### src/rtl/fifo_mem.sv
// rtl/fifo_mem.sv - FIFO storage array: one write port, one asynchronous read port
//
// Parameters:
//   DATA_SIZE  entry width in bits
//   DEPTH      number of entries (power of two)
// Ports:
//   clk      clock; writes land on the rising edge
//   we_i     write enable
//   waddr_i  write address
//   wdata_i  write payload
//   raddr_i  read address
//   rdata_o  combinational read data
//
// The array has no reset. Occupancy bookkeeping in the parent decides which
// entries are meaningful.

module fifo_mem #(
    parameter int unsigned DATA_SIZE = 32,
    parameter int unsigned DEPTH     = 4,
    localparam int unsigned ADDR_W   = $clog2(DEPTH)
) (
    input  logic                 clk,
    input  logic                 we_i,
    input  logic [ADDR_W-1:0]    waddr_i,
    input  logic [DATA_SIZE-1:0] wdata_i,
    input  logic [ADDR_W-1:0]    raddr_i,
    output logic [DATA_SIZE-1:0] rdata_o
);

    logic [DATA_SIZE-1:0] mem_q [DEPTH];

    always_ff @(posedge clk) begin
        if (we_i) begin
            mem_q[waddr_i] <= wdata_i;
        end
    end

    assign rdata_o = mem_q[raddr_i];

endmodule

### src/rtl/sync_fifo.sv
// rtl/sync_fifo.sv - Synchronous valid/ready FIFO with optional empty bypass
//
// Parameters:
//   DATA_SIZE    payload width in bits
//   DEPTH        number of entries (power of two, >= 2)
//   AF_MARGIN    almost_full_o asserts at count >= DEPTH - AF_MARGIN
//   FALLTHROUGH  1 = an empty FIFO passes data_i straight to data_o
// Ports:
//   clk            clock
//   rst_n          synchronous active-low reset
//   flush_i        synchronous clear of all entries
//   data_i         write payload
//   valid_i        producer offers data_i
//   ready_o        FIFO accepts data this cycle (registered state only)
//   data_o         head payload
//   valid_o        data_o is valid
//   ready_i        consumer takes data_o this cycle
//   count_o        current occupancy
//   almost_full_o  occupancy at or above the almost-full threshold

module sync_fifo #(
    parameter int unsigned DATA_SIZE   = 32,
    parameter int unsigned DEPTH       = 4,
    parameter int unsigned AF_MARGIN   = 1,
    parameter bit          FALLTHROUGH = 1'b0,
    localparam int unsigned CNT_W      = $clog2(DEPTH + 1),
    localparam int unsigned PTR_W      = $clog2(DEPTH)
) (
    input  logic                 clk,
    input  logic                 rst_n,
    input  logic                 flush_i,
    input  logic [DATA_SIZE-1:0] data_i,
    input  logic                 valid_i,
    output logic                 ready_o,
    output logic [DATA_SIZE-1:0] data_o,
    output logic                 valid_o,
    input  logic                 ready_i,
    output logic [CNT_W-1:0]     count_o,
    output logic                 almost_full_o
);

    localparam logic [CNT_W-1:0] CNT_FULL = CNT_W'(DEPTH);
    localparam logic [CNT_W-1:0] CNT_AF   = CNT_W'(DEPTH - AF_MARGIN);

    logic [CNT_W-1:0]     count_q, count_d;
    logic [PTR_W-1:0]     wr_ptr_q, wr_ptr_d;
    logic [PTR_W-1:0]     rd_ptr_q, rd_ptr_d;
    logic [DATA_SIZE-1:0] rd_data;

    logic full;
    logic empty;
    logic bypass;
    logic push;
    logic pop;
    logic pass_through;
    logic do_write;
    logic do_read;

    // Full/empty come from the occupancy counter, never from pointer compare,
    // so ready_o depends on registered state only.
    assign full  = (count_q == CNT_FULL);
    assign empty = (count_q == '0);

    // Bypass offers data_i on the output while nothing is stored.
    assign bypass = FALLTHROUGH && empty && valid_i;

    assign ready_o       = !full;
    assign valid_o       = !empty || bypass;
    assign data_o        = (FALLTHROUGH && empty) ? data_i : rd_data;
    assign count_o       = count_q;
    assign almost_full_o = (count_q >= CNT_AF);

    assign push = valid_i && ready_o;
    assign pop  = valid_o && ready_i;

    // A bypassed word consumed in the same cycle never touches storage.
    assign pass_through = bypass && ready_i;
    assign do_write     = push && !pass_through;
    assign do_read      = pop && !empty;

    always_comb begin
        count_d  = count_q;
        wr_ptr_d = wr_ptr_q;
        rd_ptr_d = rd_ptr_q;
        if (flush_i) begin
            count_d  = '0;
            wr_ptr_d = '0;
            rd_ptr_d = '0;
        end else begin
            if (do_write) begin
                wr_ptr_d = wr_ptr_q + PTR_W'(1);
            end
            if (do_read) begin
                rd_ptr_d = rd_ptr_q + PTR_W'(1);
            end
            case ({do_write, do_read})
                2'b10:   count_d = count_q + CNT_W'(1);
                2'b01:   count_d = count_q - CNT_W'(1);
                default: count_d = count_q;
            endcase
        end
    end

    always_ff @(posedge clk) begin
        if (!rst_n) begin
            count_q  <= '0;
            wr_ptr_q <= '0;
            rd_ptr_q <= '0;
        end else begin
            count_q  <= count_d;
            wr_ptr_q <= wr_ptr_d;
            rd_ptr_q <= rd_ptr_d;
        end
    end

    fifo_mem #(
        .DATA_SIZE (DATA_SIZE),
        .DEPTH     (DEPTH)
    ) u_mem (
        .clk     (clk),
        .we_i    (do_write),
        .waddr_i (wr_ptr_q),
        .wdata_i (data_i),
        .raddr_i (rd_ptr_q),
        .rdata_o (rd_data)
    );

endmodule

### config.mk
export PLATFORM = asap7
export DESIGN_NAME = sync_fifo
export DESIGN_NICKNAME = d
export VERILOG_FILES = /design/src/rtl/fifo_mem.sv /design/src/rtl/sync_fifo.sv
export SDC_FILE = /design/constraint.sdc
export NUM_CORES = 1
export LEC_CHECK = 0
export BUFFER_PORTS_ARGS = -buffer_cell BUFx2_ASAP7_75t_R
export CORE_MARGIN = 1
export CORE_UTILIZATION = 59
export CORNER = BC
export DETAILED_ROUTE_END_ITERATION = 7
export GPL_TIMING_DRIVEN = 0
export PLACE_DENSITY = 0.79
export REMOVE_ABC_BUFFERS = 1
export SLEW_MARGIN = 25
export SYNTH_ARGS = -nofsm -noshare
export SYNTH_HDL_FRONTEND = slang
export SYNTH_SLANG_ARGS = --single-unit
### constraint.sdc
# times in ps, capacitances in fF
create_clock -name clk -period 196 [get_ports clk]
set_input_delay 19.6 -clock clk [delete_from_list [all_inputs] [get_ports clk]]
set_output_delay 19.6 -clock clk [all_outputs]
set_load 0.5 [all_outputs]
Word level (Yosys, flattened, before mapping)
Memories as Yosys holds them, arrays and structs flattened. A register that Yosys moved wholly into a read port is not among the register bits.
Cells that the tools add are included.
Widths: inputs -> output; s select.

cells by class
  multiplexer cells = 5
  bitwise logic cells = 1
  equality and inequality tests = 3
  reductions and logical operators = 8
  $add $sub $neg = 4
  $lt $le $gt $ge = 1

operators by type and width
  operator             count
  $pmux 3 s2           1
  $add 2x1->2 const B  2
  $mux 2               2
  $add 3x1->3 const B  1
  $eq 3x3->1 const B   1
  $ge 3x2->1 const B   1
  $logic_and 1x1->1    3
  $logic_not 3->1      1
  $sub 3x1->3 const B  1
  $eq 2x1->1 const B   1
  $eq 2x2->1 const B   1
  $logic_not 1->1      2
  $mux 1               2
  $reduce_bool 2->1    1
  $reduce_or 2->1      1
  $not 1->1            1

word-level totals
  memories = 1
  bits of input ports = 37
  RAM bits = 128
  bits in registers = 7
  output and inout bits = 38
  word-level logic and storage cells = 26

memory list
  name         depth  bits a word  rd ports  clocked after Yosys merged registers in  write ports  line            text
  u_mem.mem_q  4      32           1         1                                        1            fifo_mem.sv:30  logic [DATA_SIZE-1:0] mem_q [DEPTH];

Longest topological paths before layout
  word-level depth = 6
  gate-level depth with buffers = 7
  gate-level depth less buffers = 4

Modules after synthesis
From an unflattened synthesis, not the netlist that was laid out.

second synthesis, totals
  cells, all modules = 766
  area, all modules = 94.318 um^2

modules (own cells, without submodules)
  module     cells an instance  sequential area each (um^2)  area each (um^2)  times used
  fifo_mem   713                37.325                       87.815            1
  sync_fifo  53                 2.041                        6.503             1

Worst setup path after synthesis
No wires, ideal clock.

  path type = register to register
  start point = register wr_ptr_q[0]
  end point = memory u_mem.mem_q[1][30]
  required time = 181.0 ps
  library setup time = 15.0 ps
  cell stages (with the launch flop) = 8
  setup slack = 33.0 ps
  clock period less this slack = 163.0 ps
  path buffers = 3
  arrival = 148.0 ps
  cells stage by stage = DFFHQNx1 BUFx6f INVx1 OA211x2 BUFx6f NAND2x2 BUFx6f OA21x2

RTL lines
  what                    line              text
  from (decl)             sync_fifo.sv:46   logic [PTR_W-1:0] wr_ptr_q, wr_ptr_d;
  from (signal assigned)  sync_fifo.sv:111  wr_ptr_q <= wr_ptr_d;
  to (decl)               fifo_mem.sv:30

No word-level cell before the write port.

==> reports/qor.yml <==
clk-insertion-delay-late_ps: 61
relative_contribution_of_sequential_cells_to_total_power_pct: 42.9
gpl.final_weighted_congestion: 0.544
hold_viol: 0
p_total_mw: 3.38
tot_gr_track_use_pct: 13.4
dr.pass1.iters: 4
final_area_um2: 118
place_inst: 867
run_status: "finished with violations"
layoutNonFillerInstCount: 1062
n_antenna_cell: 0
ctsHtreeMaxLevel: 4
route.detailed.vias_per_inst: 7.16
timing.setup.tns_ps: -1381
drt-total-wl_mm: 2.30
grt_overflow: 0
hold_path.class: "in2reg"
effective_utilization_at_floorplan_pct: 60.4
fill_cells: 740
wl_m4_um: 348
setup.worst_path.end_class: "output port"
synth_sequential_area_ratio_pct: 42.1
m3RoutedLength_mm: 1.16
synth.distinct_cells: 23
drtIter0Drc: 173
skew_ps: 3.47
pin_count_of_the_biggest_net_entering_global_routing: 33
ant_nets: 0
comb_power_share_pct: 21.5
maxCapViolCount: 0
p_sw_uw: 798
critical_path.max_fanout: 17
post_route_cells_drive_above_1_share_pct: 47.1
die_area_um2: 215
placed_cell_area_um2: 97.0
cts_root_buf: "BUFx4"
internal_power_summed_over_all_cells_mw: 2.58
clock_power_share_pct: 35.6
nets: 994
final-max-slew-violation-count: 0
power_density_nw_per_um2: 28600
cts_tree: "done"
sum_of_net_half_perimeters_after_detailed_placement_mm: 1.01
timing.final.crit_share_pct: 124
utilization_pct: 75.4
max-slew-margin-rel_pct: 77.7
drt_wl_cell_um: 2.16
worstMarginPinSlew_ps: 71.5
fp.dieH_um: 14.7
failed_checks: "setup timing"
route.vias.total: 7602
unrepaired_setup_endpoints_after_global_routing: "true"
highest-signal-layer: "M5"
grt_first_pass_wirelength_mm: 3.56
final.min_clock_period_ps: 243
avgSynthCellArea_um2: 0.125
max-vdd-ir-drop_uv: 8640
switching_share_pct: 23.6
cp.required_ps: 176
core-area_um2: 157
regToRegSetupSlack_ps: 4
postSynthCellCount: 757
ffs_latches_synth: 137
setup_viol: 32
cp_data_arrival_time_ps: 224
clock_transition_time_at_the_flip_flop_clock_pins_of_the_worst_setup_and_hold_paths_ps: 11
cts_made_buffers: 17
post_synth_instance_area_um2: 94.8
maxClockFrequency_mhz: 4110
path_class: "reg2out"
area_delta_synth_final_pct: 24.8
drt_drc_violations_left: 0
clock_path_buffers: 2
synth-warning-count: 1
tritoncts_num_sinks: 137
io_buffer_count: 74
rows: 46
static-leakage-power_nw: 81.7
first_global_vias: 7283
setup_slack_after_layout_ps: -47.1
wirelength_m2_um: 721
fp.dieW_um: 14.7
critical_path.startpoint_type: "register"
ios: 75
-- Yosys cell counts --
master    instances  share of area [%]
AND2x2            6               0.55
AND3x1           66                6.1
AND4x1            1               0.11
AO21x1           76                7.0
AO21x2           87                9.4
AOI22x1           1               0.15
BUFx12f           4                1.1
BUFx2            29                2.2
BUFx3             1              0.092
BUFx6f           25                3.8
DFFHQNx1        137                 42
INVx1           106                4.9
NAND2x1          64                5.9
NAND2x2           3               0.46
NOR2x1           65                6.0
OA211x2          38                4.7
OA21x2           36                3.9
OAI21x1           1               0.12
OR2x2             2               0.18
OR3x1             3               0.28
OR4x1             1               0.11
XNOR2x2           3               0.51
XOR2x2            2               0.34
-- sequential cells by signal, indices dropped and copies added (netlist names), named ones only --
name         count
count_o          3
rd_ptr_q         2
u_mem.mem_q    128
wr_ptr_q         2
-- what timing repair did --
item	in CTS	in global routing
gates resized for setup	33	2
setup buffers	33	13
hold buffers	99	3
endpoints found under the hold margin	135	3
gates cloned	16	0
endpoints found under the setup margin	163	61
pin swaps	10	2
-- layout make-up --
cell class / instances / area (µm²) / share of cell area (%)
multi-input cells: 465 / 44.6 / 37.7
flip-flops and latches: 137 / 40.1 / 33.9
repair buffers: 230 / 20.5 / 17.3
clock buffers: 30 / 5.61 / 4.74
inverters: 106 / 4.68 / 3.95
well taps: 92 / 2.68 / 2.27
clock inverters: 2 / 0.146 / 0.123
-- per-layer routing --
metal,global-route usage [%],up-vias
M7,0,-
M6,0,0
M5,3.57,0
M4,3.78,70
M3,28.8,652
M2,28.4,3986
M1,-,2894
-- stage by stage --
stage,hold slack [ps],worst slack (ps)
6_report,1.69,-47.1
2_1_floorplan,23.2,-221
4_1_cts,0.207,-42.8
3_5_place_dp,39.0,-148
3_3_place_gp,38.9,-299
5_1_grt,0.283,-50.9
-- power by group through the flow --
stage | clock [mW] | sequential, mW | combinational (mW)
after CTS | 1.20 | 1.45 | 0.713
after global placement | 0 | 1.48 | 0.630
after floorplan | 0 | 1.47 | 0.534
after global routing | 1.24 | 1.46 | 0.757
final | 1.20 | 1.45 | 0.726
after detailed placement | 0 | 1.49 | 0.637
-- critical path, stage by stage (launching register included) --
cell      delay, ps
DFFHQNx3         56
BUFx6f           21
BUFx10           22
OA211x2          25
AO21x1           16
BUFx2            14
-- layout by cell type, fill, tap and decap left out, types with 2 or more instances in the layout --
master      n
AND2x2      6
XOR2x2      2
BUFx16f     3
XNOR2x2     3
NOR2x1     65
BUFx12      7
BUFx4f      4
BUFx6f     23
BUFx2     168
INVx3       2
OR2x2       2
NAND2x2     5
OA211x2    46
DFFHQNx1  130
BUFx12f     2
INVx1     105
BUFx10     19
DFFHQNx2    3
AO21x1     76
DFFHQNx3    4
OR3x1       3
OA21x2     36
BUFx3      32
NAND2x1    64
AO21x2     87
AND3x1     66
-- final timing paths --
kind,start,endpoint,depth (start not counted)
worst max-delay path,register,data_o[12],5
worst min-delay path,data_i[2],u_mem.mem_q[3][2]$_DFFE_PP_,4
worst max register to register,count_o[0]$_SDFFE_PP0P_,u_mem.mem_q[0][19]$_DFFE_PP_,5
worst min register to register,u_mem.mem_q[2][31]$_DFFE_PP_,u_mem.mem_q[2][31]$_DFFE_PP_,2
-- kinds of logic (layout without fill, tap and decap cells) --
logic type / Yosys count / in the layout / share of synthesized area, %
AOI/OAI and AO/OA: 239 / 247 / 25.2
and+or+nand+nor: 211 / 213 / 19.7
buffers and inverters: 165 / 368 / 12.2
DFF: 137 / 137 / 42.1
xor gates and xnor gates: 5 / 5 / 0.846
Power figures use the tool's default switching activity.
